<file path="src/rtl/machine_line_decoder_if.sv">
`default_nettype none
// ============================================================================
// Module   : machine_line_decoder_if
// Purpose  : Byte-stream inbound and decoded wiring outbound signals of the
//            machine line decoder.
// Revision : 1.0 - initial release
// ============================================================================
interface machine_line_decoder_if #(
  parameter int MAX_WIRING_WIDTH = 16
);
  logic                        inbound_valid;
  logic [7:0]                  inbound_data;
  logic                        end_of_file;
  logic                        end_of_line;
  logic                        wiring_valid;
  logic [MAX_WIRING_WIDTH-1:0] wiring_data;
  logic                        parse_error;

  modport master (
    output inbound_valid,
    output inbound_data,
    input  end_of_file,
    input  end_of_line,
    input  wiring_valid,
    input  wiring_data,
    input  parse_error
  );

  modport slave (
    input  inbound_valid,
    input  inbound_data,
    output end_of_file,
    output end_of_line,
    output wiring_valid,
    output wiring_data,
    output parse_error
  );
endinterface
`default_nettype wire

</file>
<file path="src/rtl/machine_line_decoder.sv">
`default_nettype none
// ============================================================================
// Module   : machine_line_decoder
// Purpose  : Parses ASCII machine lines ([lights] (buttons) {joltage}) into
//            wiring bitmasks, one byte per cycle, with line/file framing.
// Revision : 1.0 - initial release
// ============================================================================
module machine_line_decoder #(
  parameter int MAX_WIRING_WIDTH = 16
) (
  input  logic                    clk,
  input  logic                    rst_n,
  machine_line_decoder_if.slave   io_bus
);

  localparam int                          c_IDX_W   = $clog2(MAX_WIRING_WIDTH + 1);
  localparam int                          c_CALC_W  = c_IDX_W + 4;
  localparam logic [c_IDX_W-1:0]          c_IDX_MAX = '1;
  localparam logic [c_IDX_W-1:0]          c_WIDTH   = c_IDX_W'(MAX_WIRING_WIDTH);
  localparam logic [MAX_WIRING_WIDTH-1:0] c_ONE     = MAX_WIRING_WIDTH'(1);

  localparam logic [7:0] c_NUL    = 8'h00;
  localparam logic [7:0] c_LF     = 8'h0A;
  localparam logic [7:0] c_CR     = 8'h0D;
  localparam logic [7:0] c_SPACE  = 8'h20;
  localparam logic [7:0] c_HASH   = 8'h23;
  localparam logic [7:0] c_LPAREN = 8'h28;
  localparam logic [7:0] c_RPAREN = 8'h29;
  localparam logic [7:0] c_COMMA  = 8'h2C;
  localparam logic [7:0] c_DOT    = 8'h2E;
  localparam logic [7:0] c_LBRACK = 8'h5B;
  localparam logic [7:0] c_RBRACK = 8'h5D;
  localparam logic [7:0] c_LBRACE = 8'h7B;
  localparam logic [7:0] c_RBRACE = 8'h7D;

  typedef enum logic [2:0] {
    ST_GAP     = 3'd0,
    ST_LIGHTS  = 3'd1,
    ST_BUTTON  = 3'd2,
    ST_JOLTAGE = 3'd3,
    ST_SKIP    = 3'd4,
    ST_DONE    = 3'd5
  } state_t;

  state_t                      r_state,  w_state_nxt;
  logic [MAX_WIRING_WIDTH-1:0] r_acc,    w_acc_nxt;
  logic [c_IDX_W-1:0]          r_idx,    w_idx_nxt;
  logic                        r_dig,    w_dig_nxt;
  logic                        r_any,    w_any_nxt;
  logic                        r_line,   w_line_nxt;
  logic                        r_wvalid, w_wvalid_nxt;
  logic [MAX_WIRING_WIDTH-1:0] r_wdata,  w_wdata_nxt;
  logic                        r_eol,    w_eol_nxt;
  logic                        r_eof,    w_eof_nxt;
  logic                        r_eof_pend, w_eof_pend_nxt;
  logic                        r_perr,   w_perr_nxt;

  logic [7:0]                  w_byte;
  logic                        w_is_digit;
  logic                        w_in_group;
  logic [c_CALC_W-1:0]         w_idx_calc;
  logic [c_IDX_W-1:0]          w_idx_sat;
  logic [MAX_WIRING_WIDTH-1:0] w_bit;
  logic [MAX_WIRING_WIDTH-1:0] w_emit_data;
  logic                        w_emit;
  logic                        w_err;
  logic                        w_nl;
  logic                        w_clr;

  assign w_byte     = io_bus.inbound_data;
  assign w_is_digit = (w_byte >= 8'h30) && (w_byte <= 8'h39);
  assign w_in_group = (r_state == ST_LIGHTS) || (r_state == ST_BUTTON) ||
                      (r_state == ST_JOLTAGE);
  assign w_bit      = c_ONE << r_idx;

  // Index accumulates in a wider word and clamps so a long digit run never wraps
  assign w_idx_calc = ({4'b0000, r_idx} * c_CALC_W'(10)) + c_CALC_W'(w_byte[3:0]);
  assign w_idx_sat  = (w_idx_calc > c_CALC_W'(c_IDX_MAX)) ? c_IDX_MAX
                                                          : w_idx_calc[c_IDX_W-1:0];

  always_comb begin
    w_state_nxt    = r_state;
    w_acc_nxt      = r_acc;
    w_idx_nxt      = r_idx;
    w_dig_nxt      = r_dig;
    w_any_nxt      = r_any;
    w_line_nxt     = r_line;
    w_wvalid_nxt   = 1'b0;
    w_wdata_nxt    = r_wdata;
    w_eol_nxt      = 1'b0;
    w_eof_nxt      = r_eof | r_eof_pend;
    w_eof_pend_nxt = 1'b0;
    w_perr_nxt     = r_perr;
    w_emit_data    = r_acc;
    w_emit         = 1'b0;
    w_err          = 1'b0;
    w_nl           = 1'b0;
    w_clr          = 1'b0;

    if (io_bus.inbound_valid && (r_state != ST_DONE)) begin
      if (w_byte == c_NUL) begin
        // An errored line never closes with end_of_line, even at end of input
        if (r_line && (r_state != ST_SKIP)) begin
          w_eol_nxt      = 1'b1;
          w_eof_pend_nxt = 1'b1;
        end else begin
          w_eof_nxt = 1'b1;
        end
        if (w_in_group) begin
          w_perr_nxt = 1'b1;
        end
        w_state_nxt = ST_DONE;
        w_line_nxt  = 1'b0;
        w_clr       = 1'b1;
      end else begin
        case (r_state)
          ST_GAP: begin
            if (w_byte == c_LBRACK) begin
              w_state_nxt = ST_LIGHTS;
            end else if (w_byte == c_LPAREN) begin
              w_state_nxt = ST_BUTTON;
            end else if (w_byte == c_LBRACE) begin
              w_state_nxt = ST_JOLTAGE;
            end else if (w_byte == c_LF) begin
              w_nl = 1'b1;
            end else if ((w_byte != c_SPACE) && (w_byte != c_CR)) begin
              w_err = 1'b1;
            end
          end
          ST_LIGHTS: begin
            if ((w_byte == c_DOT) || (w_byte == c_HASH)) begin
              if (r_idx >= c_WIDTH) begin
                w_err = 1'b1;
              end else begin
                w_acc_nxt = (w_byte == c_HASH) ? (r_acc | w_bit) : (r_acc & ~w_bit);
                w_idx_nxt = r_idx + c_IDX_W'(1);
              end
            end else if (w_byte == c_RBRACK) begin
              w_emit = 1'b1;
            end else if (w_byte == c_LF) begin
              w_perr_nxt = 1'b1;
              w_nl       = 1'b1;
            end else begin
              w_err = 1'b1;
            end
          end
          ST_BUTTON: begin
            if (w_is_digit) begin
              if (w_idx_sat >= c_WIDTH) begin
                w_err = 1'b1;
              end else begin
                w_idx_nxt = w_idx_sat;
                w_dig_nxt = 1'b1;
              end
            end else if (w_byte == c_COMMA) begin
              if (!r_dig) begin
                w_err = 1'b1;
              end else begin
                w_acc_nxt = r_acc | w_bit;
                w_idx_nxt = '0;
                w_dig_nxt = 1'b0;
                w_any_nxt = 1'b1;
              end
            end else if (w_byte == c_RPAREN) begin
              // A trailing comma leaves no index to close; bare "()" is legal
              if (r_dig) begin
                w_emit_data = r_acc | w_bit;
                w_emit      = 1'b1;
              end else if (r_any) begin
                w_err = 1'b1;
              end else begin
                w_emit = 1'b1;
              end
            end else if (w_byte == c_LF) begin
              w_perr_nxt = 1'b1;
              w_nl       = 1'b1;
            end else begin
              w_err = 1'b1;
            end
          end
          ST_JOLTAGE: begin
            if (w_byte == c_RBRACE) begin
              w_state_nxt = ST_GAP;
            end else if (w_byte == c_LF) begin
              w_perr_nxt = 1'b1;
              w_nl       = 1'b1;
            end
          end
          ST_SKIP: begin
            if (w_byte == c_LF) begin
              w_state_nxt = ST_GAP;
              w_line_nxt  = 1'b0;
              w_clr       = 1'b1;
            end
          end
          default: begin
            w_state_nxt = r_state;
          end
        endcase
      end
    end

    if (w_emit) begin
      w_wvalid_nxt = 1'b1;
      w_wdata_nxt  = w_emit_data;
      w_line_nxt   = 1'b1;
      w_state_nxt  = ST_GAP;
      w_clr        = 1'b1;
    end
    if (w_err) begin
      w_perr_nxt  = 1'b1;
      w_state_nxt = ST_SKIP;
      w_clr       = 1'b1;
    end
    if (w_nl) begin
      w_eol_nxt   = r_line;
      w_line_nxt  = 1'b0;
      w_state_nxt = ST_GAP;
      w_clr       = 1'b1;
    end
    if (w_clr) begin
      w_acc_nxt = '0;
      w_idx_nxt = '0;
      w_dig_nxt = 1'b0;
      w_any_nxt = 1'b0;
    end
  end

  always_ff @(posedge clk or negedge rst_n) begin
    if (!rst_n) begin
      r_state    <= ST_GAP;
      r_acc      <= '0;
      r_idx      <= '0;
      r_dig      <= 1'b0;
      r_any      <= 1'b0;
      r_line     <= 1'b0;
      r_wvalid   <= 1'b0;
      r_wdata    <= '0;
      r_eol      <= 1'b0;
      r_eof      <= 1'b0;
      r_eof_pend <= 1'b0;
      r_perr     <= 1'b0;
    end else begin
      r_state    <= w_state_nxt;
      r_acc      <= w_acc_nxt;
      r_idx      <= w_idx_nxt;
      r_dig      <= w_dig_nxt;
      r_any      <= w_any_nxt;
      r_line     <= w_line_nxt;
      r_wvalid   <= w_wvalid_nxt;
      r_wdata    <= w_wdata_nxt;
      r_eol      <= w_eol_nxt;
      r_eof      <= w_eof_nxt;
      r_eof_pend <= w_eof_pend_nxt;
      r_perr     <= w_perr_nxt;
    end
  end

  assign io_bus.wiring_valid = r_wvalid;
  assign io_bus.wiring_data  = r_wdata;
  assign io_bus.end_of_line  = r_eol;
  assign io_bus.end_of_file  = r_eof;
  assign io_bus.parse_error  = r_perr;

endmodule
`default_nettype wire

</file>
<file path="src/flat_wrapper.sv">
// flat-port wrapper written by rule: the top's interface ports become plain ports
module machine_line_decoder_flat 
#(
  parameter int MAX_WIRING_WIDTH = 16
)
  (clk, rst_n, io_bus_inbound_valid, io_bus_inbound_data, io_bus_end_of_file, io_bus_end_of_line, io_bus_wiring_valid, io_bus_wiring_data, io_bus_parse_error);
  machine_line_decoder_if #(.MAX_WIRING_WIDTH(MAX_WIRING_WIDTH)) io_bus_i ();
  input  logic clk;
  input  logic rst_n;
  input wire logic [$bits(io_bus_i.inbound_valid)-1:0] io_bus_inbound_valid;
  input wire logic [$bits(io_bus_i.inbound_data)-1:0] io_bus_inbound_data;
  output wire logic [$bits(io_bus_i.end_of_file)-1:0] io_bus_end_of_file;
  output wire logic [$bits(io_bus_i.end_of_line)-1:0] io_bus_end_of_line;
  output wire logic [$bits(io_bus_i.wiring_valid)-1:0] io_bus_wiring_valid;
  output wire logic [$bits(io_bus_i.wiring_data)-1:0] io_bus_wiring_data;
  output wire logic [$bits(io_bus_i.parse_error)-1:0] io_bus_parse_error;
  assign io_bus_i.inbound_valid = io_bus_inbound_valid;
  assign io_bus_i.inbound_data = io_bus_inbound_data;
  assign io_bus_end_of_file = io_bus_i.end_of_file;
  assign io_bus_end_of_line = io_bus_i.end_of_line;
  assign io_bus_wiring_valid = io_bus_i.wiring_valid;
  assign io_bus_wiring_data = io_bus_i.wiring_data;
  assign io_bus_parse_error = io_bus_i.parse_error;
  machine_line_decoder #(.MAX_WIRING_WIDTH(MAX_WIRING_WIDTH)) u_core (.clk(clk), .rst_n(rst_n), .io_bus(io_bus_i));
endmodule
</file>
<file path="config.mk">
export PLATFORM = ihp-sg13g2
export DESIGN_NAME = machine_line_decoder_flat
export DESIGN_NICKNAME = d
export VERILOG_FILES = /design/src/rtl/machine_line_decoder_if.sv /design/src/rtl/machine_line_decoder.sv /design/src/flat_wrapper.sv
export SDC_FILE = /design/constraint.sdc
export NUM_CORES = 1
export LEC_CHECK = 0
export ABC_AREA = 1
export BUFFER_PORTS_ARGS = -buffer_cell sg13g2_buf_4
export CELL_PAD_IN_SITES_DETAIL_PLACEMENT = 0
export CELL_PAD_IN_SITES_GLOBAL_PLACEMENT = 1
export CORE_MARGIN = 20
export CORE_UTILIZATION = 42
export DETAILED_ROUTE_END_ITERATION = 10
export PLACE_DENSITY_LB_ADDON = 0.1
export SLEW_MARGIN = 20
export SYNTH_ARGS = -nofsm -noshare
export SYNTH_HDL_FRONTEND = slang
export SYNTH_SLANG_ARGS = --single-unit
export TNS_END_PERCENT = 10
</file>
<file path="constraint.sdc">
create_clock -name clk -period 1.7 [get_ports clk]
set_input_delay 0.085 -clock clk [delete_from_list [all_inputs] [get_ports clk]]
set_output_delay 0.085 -clock clk [all_outputs]
set_load 0.005 [all_outputs]
</file>
<file path="ihp-sg13g2_excerpts/config.mk">
# From ihp-sg13g2/config.mk (excerpt)
# The design's config.mk overrides what is set with ?=.
export DONT_USE_CELLS += \
sg13g2_lgcp_1 \
sg13g2_sighold \
sg13g2_slgcp_1 \
sg13g2_dfrbp_2
export IO_PLACER_V ?= Metal2
export IO_PLACER_H ?= Metal3
export MIN_ROUTING_LAYER    ?= Metal2
export MAX_ROUTING_LAYER    ?= Metal5
</file>
<file path="ihp-sg13g2_excerpts/tech.lef">
# From ihp-sg13g2/lef/sg13g2_tech.lef (excerpt)
LAYER Metal2
  TYPE ROUTING ;
  DIRECTION VERTICAL ;
  PITCH 0.48 ;
  WIDTH 0.20 ;
END Metal2
LAYER Metal3
  TYPE ROUTING ;
  DIRECTION HORIZONTAL ;
  PITCH 0.42 ;
  WIDTH 0.20 ;
END Metal3
LAYER Metal4
  TYPE ROUTING ;
  DIRECTION VERTICAL ;
  PITCH 0.48 ;
  WIDTH 0.20 ;
END Metal4
LAYER Metal5
  TYPE ROUTING ;
  DIRECTION HORIZONTAL ;
  PITCH 0.42 ;
  WIDTH 0.20 ;
END Metal5
# From ihp-sg13g2/lef/sg13g2_stdcell.lef (excerpt)
SITE CoreSite
  CLASS CORE ;
  SIZE 0.48 BY 3.78 ;
END CoreSite
</file>
<file path="ihp-sg13g2_excerpts/setRC.tcl">
# From ihp-sg13g2/setRC.tcl (excerpt)
# kohm/um and pF/um, for estimates until the routed wires are extracted.
set_layer_rc -layer Metal2 -resistance 2.53519E-03 -capacitance 1.69121E-04
set_layer_rc -layer Metal3 -resistance 1.54329E-03 -capacitance 1.82832E-04
set_layer_rc -layer Metal4 -resistance 6.31424E-04 -capacitance 1.66454E-04
set_layer_rc -layer Metal5 -resistance 6.84051E-04 -capacitance 8.57431E-05
set_wire_rc -signal -resistance 2.07259E-03 -capacitance 1.73072E-04
set_wire_rc -clock -resistance 2.48603E-03 -capacitance 1.44812E-04
</file>
<file path="ihp-sg13g2_excerpts/cells.lib">
/* An excerpt, not the whole library; the values are those that the flow read. Cells: for some kinds
   of gate, the type with the most total area after synthesis. It also covers part of the worst
   setup path after synthesis. Some of that path's arcs have their delay table, in full. The other
   tables are samples, cut to their first index points. Everything else is left out. */
/* ihp-sg13g2/lib/sg13g2_stdcell_typ_1p20V_25C.lib */
library (sg13g2_stdcell_typ_1p20V_25C) {
  delay_model : table_lookup;
  capacitive_load_unit (1,pf);
  leakage_power_unit : "1pW";
  time_unit : "1ns";
  voltage_unit : "1V";
  nom_temperature : 25;
  nom_voltage : 1.2;
  operating_conditions (sg13g2_stdcell_typ_1p20V_25C) {
    process : 1;
    temperature : 25;
    voltage : 1.2;
  }
  lu_table_template (TIMING_DELAY_7x7ds1) {
    variable_1 : input_net_transition;
    variable_2 : total_output_net_capacitance;
  }
  power_lut_template (passive_POWER_7x1ds1) {
    variable_1 : input_transition_time;
  }
  cell (sg13g2_dfrbpq_1) {
    area : 48.9888;
    cell_leakage_power : 510.516;
    pin (Q) {
      direction : "output";
      function : "IQ";
      timing () {
        related_pin : "CLK";
        timing_sense : non_unate;
        timing_type : rising_edge;
        cell_fall (TIMING_DELAY_7x7ds1) {
          index_1 ("0.0186, 0.0966, 0.174, 0.3294, 0.6408, 1.263, 2.5074");
          index_2 ("0.001, 0.0234, 0.039, 0.0648, 0.108, 0.18, 0.3");
          values ( \
            "0.154285, 0.209118, 0.243731, 0.300859, 0.396453, 0.555453, 0.820278", \
            "0.191894, 0.246853, 0.281603, 0.338701, 0.434144, 0.593605, 0.857955", \
            "0.217177, 0.272107, 0.306819, 0.363899, 0.459339, 0.618299, 0.883161", \
            "0.253708, 0.308658, 0.343414, 0.400468, 0.495945, 0.654813, 0.919667", \
            "0.304544, 0.359502, 0.394272, 0.451322, 0.546755, 0.705678, 0.97054", \
            "0.373717, 0.428682, 0.463415, 0.520528, 0.615938, 0.774976, 1.03977", \
            "0.460282, 0.51517, 0.549932, 0.607023, 0.702482, 0.861511, 1.12629" \
          );
        }
      }
    }
    pin (CLK) {
      direction : "input";
      capacitance : 0.00276968;
      internal_power () {
        rise_power (passive_POWER_7x1ds1) {
          index_1 ("0.0186, 0.0966");
          values ( \
            "0.0110468, 0.0106605" \
          );
        }
      }
    }
    pin (D) {
      direction : "input";
      capacitance : 0.00141962;
    }
    pin (RESET_B) {
      direction : "input";
      capacitance : 0.00508666;
    }
    ff (IQ,IQN) {
      clear : "RESET_B'";
      clocked_on : "CLK";
      next_state : "D";
    }
  }
  cell (sg13g2_nand2_1) {
    area : 7.2576;
    cell_leakage_power : 81.2456;
    pin (Y) {
      direction : "output";
      function : "!(A*B)";
    }
    pin (A) {
      direction : "input";
      capacitance : 0.00288593;
    }
    pin (B) {
      direction : "input";
      capacitance : 0.00297812;
    }
  }
  cell (sg13g2_nand2_2) {
    area : 10.8864;
    pin (Y) {
      direction : "output";
      function : "!(A*B)";
      timing () {
        related_pin : "A";
        timing_sense : negative_unate;
        timing_type : combinational;
        cell_fall (TIMING_DELAY_7x7ds1) {
          index_1 ("0.0186, 0.0966, 0.174, 0.3294, 0.6408, 1.263, 2.5074");
          index_2 ("0.001, 0.0468, 0.078, 0.1296, 0.216, 0.36, 0.6");
          values ( \
            "0.027759, 0.128487, 0.194985, 0.3049, 0.488909, 0.795165, 1.30555", \
            "0.0486642, 0.169885, 0.237191, 0.347275, 0.531201, 0.837848, 1.34838", \
            "0.0604594, 0.205843, 0.277278, 0.388975, 0.572965, 0.879277, 1.39052", \
            "0.0763355, 0.262417, 0.345925, 0.467489, 0.655471, 0.962134, 1.4726", \
            "0.099341, 0.346731, 0.452737, 0.598365, 0.809961, 1.12933, 1.64114", \
            "0.131764, 0.467953, 0.607116, 0.796369, 1.05556, 1.42464, 1.97195", \
            "0.178595, 0.631576, 0.82412, 1.07624, 1.41814, 1.88283, 2.53313" \
          );
        }
      }
    }
    pin (A) {
      direction : "input";
      capacitance : 0.00559162;
    }
    pin (B) {
      direction : "input";
      capacitance : 0.00571313;
    }
  }
  cell (sg13g2_nor2_1) {
    area : 7.2576;
    pin (Y) {
      direction : "output";
      function : "!(A+B)";
      timing () {
        related_pin : "A";
        timing_sense : negative_unate;
        timing_type : combinational;
        cell_rise (TIMING_DELAY_7x7ds1) {
          index_1 ("0.0186, 0.0966, 0.174, 0.3294, 0.6408, 1.263, 2.5074");
          index_2 ("0.001, 0.0234, 0.039, 0.0648, 0.108, 0.18, 0.3");
          values ( \
            "0.0419479, 0.172917, 0.262696, 0.410879, 0.65908, 1.07259, 1.76256", \
            "0.0656106, 0.20404, 0.294121, 0.442904, 0.691418, 1.10509, 1.79543", \
            "0.078468, 0.231196, 0.322426, 0.471306, 0.720053, 1.13415, 1.82326", \
            "0.0942048, 0.278964, 0.376611, 0.528871, 0.778382, 1.19248, 1.88214", \
            "0.113173, 0.354733, 0.468592, 0.635964, 0.89528, 1.31255, 2.0027", \
            "0.138483, 0.462657, 0.607311, 0.806095, 1.09842, 1.54006, 2.23976", \
            "0.171975, 0.607649, 0.801928, 1.06065, 1.41535, 1.92632, 2.68189" \
          );
        }
      }
    }
    pin (A) {
      direction : "input";
      capacitance : 0.00304068;
    }
    pin (B) {
      direction : "input";
      capacitance : 0.00291906;
    }
  }
  cell (sg13g2_o21ai_1) {
    area : 9.072;
    cell_leakage_power : 126.64;
    pin (Y) {
      direction : "output";
      function : "!((A1+A2)*B1)";
    }
    pin (A1) {
      direction : "input";
      capacitance : 0.00337155;
    }
    pin (A2) {
      direction : "input";
      capacitance : 0.0033406;
    }
    pin (B1) {
      direction : "input";
      capacitance : 0.00320963;
    }
  }
}
</file>
[Cells and area after synthesis, for the excerpt's cell types]
Instances and area
  dfrbpq_1: number 48, total area 2351.5 µm²
  nand2_1: number 137, total area 994.3 µm²
  o21ai_1: number 53, total area 480.8 µm²
  nor2_1: number 65, total area 471.7 µm²
  nand2_2: number 27, total area 293.9 µm²
  other types (26): number 204, total area 1935.9 µm²
  total: number 534, total area 6528.2 µm²

[Worst setup path after synthesis, arc by arc]
Ideal clock, no wire load.
Launch
  kind: reg2reg
  launch clock arrival: 0.0000 ns
Arc by arc
  dfrbpq_1: pins CLK to Q, transitions rise to fall, input slew 0.0000 ns, load capacitance 0.0084 pF, arc delay 0.1635 ns
  buf_8: pins A to X, transitions fall to fall, input slew 0.0358 ns, load capacitance 0.0341 pF, arc delay 0.0829 ns
  nor2_1: pins A to Y, transitions fall to rise, input slew 0.0288 ns, load capacitance 0.0217 pF, arc delay 0.1668 ns
  nor3_2: pins B to Y, transitions rise to fall, input slew 0.1937 ns, load capacitance 0.0059 pF, arc delay 0.0811 ns
  nor2_1: pins A to Y, transitions fall to rise, input slew 0.0527 ns, load capacitance 0.0023 pF, arc delay 0.0600 ns
  nor2b_1: pins B_N to Y, transitions rise to rise, input slew 0.0487 ns, load capacitance 0.0031 pF, arc delay 0.0973 ns
  nand4_1: pins D to Y, transitions rise to fall, input slew 0.0469 ns, load capacitance 0.0028 pF, arc delay 0.1071 ns
  nand2_1: pins A to Y, transitions fall to rise, input slew 0.0925 ns, load capacitance 0.0057 pF, arc delay 0.0603 ns
  nand2_2: pins A to Y, transitions rise to fall, input slew 0.0477 ns, load capacitance 0.0057 pF, arc delay 0.0466 ns
  nand3_1: pins A to Y, transitions fall to rise, input slew 0.0372 ns, load capacitance 0.0142 pF, arc delay 0.0716 ns
  nand3_1: pins A to Y, transitions rise to fall, input slew 0.0846 ns, load capacitance 0.0036 pF, arc delay 0.0821 ns
  buf_4: pins A to X, transitions fall to fall, input slew 0.0785 ns, load capacitance 0.0280 pF, arc delay 0.1101 ns
  nor2b_2: pins A to Y, transitions fall to rise, input slew 0.0377 ns, load capacitance 0.0087 pF, arc delay 0.0593 ns
  buf_8: pins A to X, transitions rise to rise, input slew 0.0569 ns, load capacitance 0.0284 pF, arc delay 0.0852 ns
  nand2_2: pins A to Y, transitions rise to fall, input slew 0.0293 ns, load capacitance 0.0055 pF, arc delay 0.0407 ns
  nand2_2: pins B to Y, transitions fall to rise, input slew 0.0317 ns, load capacitance 0.0263 pF, arc delay 0.0667 ns
  buf_8: pins A to X, transitions rise to rise, input slew 0.0680 ns, load capacitance 0.0568 pF, arc delay 0.1019 ns
  nand2_2: pins A to Y, transitions rise to fall, input slew 0.0432 ns, load capacitance 0.0055 pF, arc delay 0.0448 ns
  nand2_2: pins B to Y, transitions fall to rise, input slew 0.0342 ns, load capacitance 0.0014 pF, arc delay 0.0300 ns
End of the path
  arrival time: 1.5581 ns
  required time: 1.5845 ns
  path slack: 0.0265 ns

==> results.json <==
{
  "hold_path.class": "in2async",
  "cts.path.max_buffers": 2,
  "dp_cells": 639,
  "syn-cell-area_um2": 6530,
  "sw_frac_of_total_pct": 34.6,
  "ys_warn_count": 1,
  "hold_ws_ns": 0.0586,
  "grt_setup_unrepaired": "true",
  "synth_comb_area_leader": "simple AND/OR/NAND/NOR gates",
  "core-area_um2": 15000,
  "max_freq_ghz": 0.564,
  "fin_ws_ns": -0.0723,
  "htree_levels": 3,
  "seq_power_share_pct": 44.1,
  "peakVddDrop_v": 0.00926,
  "clockPowerShare_pct": 9.9,
  "via_per_inst": 5.56,
  "area_growth_pct": 19.3,
  "cts_buffers": 9,
  "yosysMostFrequentCell": "nand2_1",
  "hold_buffers": 0,
  "die_w_um": 165,
  "routedWlPerCell_um": 20.6,
  "io_buffer_count": 30,
  "postSynthCellCount": 534,
  "overflow": 0,
  "antenna_found_initial": 0,
  "grt_pass1_wl_um": 22700,
  "hold_viol_final": 0,
  "grt_max_degree": 9,
  "hpwl_um": 11000,
  "drt_iter0_drc": 117,
  "end_kind": "flip-flop",
  "synth-simple-area-share_pct": 39.5,
  "tap_cells": 0,
  "status": "finished, violations left",
  "final_cells": 659,
  "powerDensity_nw_per_um2": 595,
  "setup_violations": 17,
  "drive_gt1_share_pct": 20.8,
  "die_h_um": 165,
  "reg2reg_to": "u_core.r_acc[14]",
  "worst_pin_slew_ns": 0.292,
  "synthTopCellsByCount": "137 x nand2_1, 65 x nor2_1, 53 x o21ai_1, 48 x dfrbpq_1, 48 x inv_1",
  "vias": 3661,
  "worstPathArrival_ns": 1.88,
  "gp_congestion": 0.473,
  "route.detailed.drc": 0,
  "synthXorXnorAreaFrac_pct": 1.33,
  "cts_sinks": 48,
  "ys.flop_type": "dfrbpq_1",
  "ys_ff_latch": 48,
  "insertion_delay_ns": 0.23,
  "power_leakage_nw": 483,
  "r2r-start": "u_core.r_idx[1]",
  "ios": 31,
  "rrSetupSlack_ns": -0.07,
  "synth_area_per_cell_um2": 12.2,
  "fp-row-count": 32,
  "synth_top_area_share_pct": 36.0,
  "path_max_fanout": 6,
  "muxShareOfSynthArea_pct": 0,
  "root_buffer": "buf_4",
  "synth_compound_area_share_pct": 13.3,
  "initial_core_util_pct": 43.4,
  "antenna_cells": 0,
  "final_nets": 672,
  "synth_area_leaders": "dfrbpq_1 36%, nand2_1 15%, o21ai_1 7.4%, nor2_1 7.2%, nand2_2 4.5%",
  "routed_wl_um": 13600,
  "synth.distinct_cells": 31,
  "internal_power_mw": 3.03,
  "crit_type": "reg2reg",
  "grt_pass1_vias": 3839,
  "drv_fanout": 0,
  "ys_seq_area_share_pct": 36.0,
  "min_period_ns": 1.77,
  "worst_ep_required_time_ns": 1.81,
  "switching_power_mw": 1.60,
  "grt_util_all_layers_pct": 7.13,
  "fin_crit_sh_pct": 104,
  "crit_path_start_kind": "flip-flop",
  "timing.slew.headroom_pct": 88.3,
  "cts_tree": "done",
  "failed_checks": "negative setup slack",
  "synth_top_area_cell": "dfrbpq_1",
  "ant_nets": 0,
  "reg2regPathDepth": 18,
  "drtPass1Iterations": 4,
  "drv_cap": 0,
  "drv_slew": 0,
  "combinationalPowerShare_pct": 46.0,
  "clkTransAtPathRegs_ns": 0.05,
  "skew_ns": 0.0104,
  "syn-num-nets": 545,
  "dieArea_um2": 27100
}
[stage by stage]
step	TNS (ns)	total power, mW	cell area (um^2)	setup WS (ns)	utilization [%]
after floorplan	0	3.43	6530	0.0265	-
after global placement	-1.85	3.95	7440	-0.116	49.5
after detailed placement	-2.82	3.97	7440	-0.164	49.5
after CTS	-0.454	4.57	7720	-0.0381	51.3
after global routing	-5.09	4.96	7790	-0.252	51.8
final	-1.03	4.63	7790	-0.0723	51.8
[worst max path at each step]
| stage | cells after the start | end | start | slack (ns) |
|---|---|---|---|---|
| after floorplan | 18 | u_core.r_acc[0] | u_core.r_idx[1] | 0.03 |
| after global placement | 18 | u_core.r_acc[0] | u_core.r_idx[0] | -0.12 |
| after detailed placement | 20 | u_core.r_acc[11] | u_core.r_idx[0] | -0.16 |
| after CTS | 18 | u_core.r_acc[13] | u_core.r_idx[1] | -0.04 |
| after global routing | 18 | u_core.r_acc[14] | u_core.r_idx[1] | -0.25 |
| final | 18 | u_core.r_acc[14] | u_core.r_idx[1] | -0.07 |
[routing by layer]
metal   GRT usage (%)  up-vias  wire, um  share of wire, %
Metal1              -     1991         -                 -
Metal5              0        -         0                 0
Metal2           17.1     1620      7050                52
Metal4              0        0       282               2.1
Metal3           12.0       50      6220                46
[cells by family (layout without fill, tap and decap cells)]
| group | count (synthesis) | after routing |
|---|---|---|
| buffers and inverters | 77 | 202 |
| and+or+nand+nor | 311 | 311 |
| AOI/OAI and AO/OA | 92 | 92 |
| xor gates and xnor gates | 6 | 6 |
| DFF | 48 | 48 |
[area by class of cell]
cell class	instances	area, um^2
sequential	48	2360
inverter	53	301
multi-input combinational	409	3620
timing repair buffer	140	1380
clock buffer	9	131
fill	930	7250
[cell usage in the layout (no fill, tap or decap)]
cell	count
a21o_1	1
a21oi_1	30
a21oi_2	5
a221oi_1	2
a22oi_1	1
and2_1	1
and3_1	1
buf_1	85
buf_2	17
buf_4	41
buf_8	6
dfrbpq_1	44
dfrbpq_2	4
inv_1	48
inv_2	4
inv_4	1
nand2_1	126
nand2_2	38
nand2b_1	17
nand3_1	21
nand3b_1	1
nand4_1	10
nor2_1	61
nor2_2	11
nor2b_1	2
nor2b_2	5
nor3_1	10
nor3_2	5
nor4_1	2
o21ai_1	53
xnor2_1	5
xor2_1	1
[power groups by stage]
stage          clock [mW]  combinational [mW]  sequential, mW
6_report            0.458                2.13            2.04
5_1_grt             0.518                2.37            2.07
4_1_cts             0.479                2.05            2.04
3_5_place_dp            0                1.91            2.06
3_3_place_gp            0                1.90            2.06
2_1_floorplan           0                1.42            2.01
[what timing repair did]
action | CTS | global route
gates resized for setup | 18 | 15
pin swaps | 8 | 5
setup buffers | 9 | 2
endpoints found under the setup margin | 26 | 26
[state kept, by name, summed over array words and instances (netlist names)]
register and count:
u_core.io_bus.wiring_data 16, u_core.r_acc 16, u_core.r_idx 5, u_core.r_state 3, u_core.io_bus.end_of_file 1, u_core.io_bus.end_of_line 1, u_core.io_bus.parse_error 1, u_core.io_bus.wiring_valid 1
u_core.r_any 1, u_core.r_dig 1, u_core.r_eof_pend 1, u_core.r_line 1
[critical path, stage by stage, from the launching register on]
cell	delay, ns
dfrbpq_2	0.23
xnor2_1	0.13
buf_1	0.09
buf_1	0.07
buf_1	0.06
nand2b_1	0.09
nand2_2	0.05
nand4_1	0.13
nand2_1	0.07
nand2_2	0.05
nand3_1	0.05
nand3_1	0.09
buf_4	0.11
nor2b_2	0.12
nand2_2	0.07
nand2_2	0.08
buf_8	0.10
nand2_2	0.05
nand2_2	0.03
(Power assumes the default switching activity.)
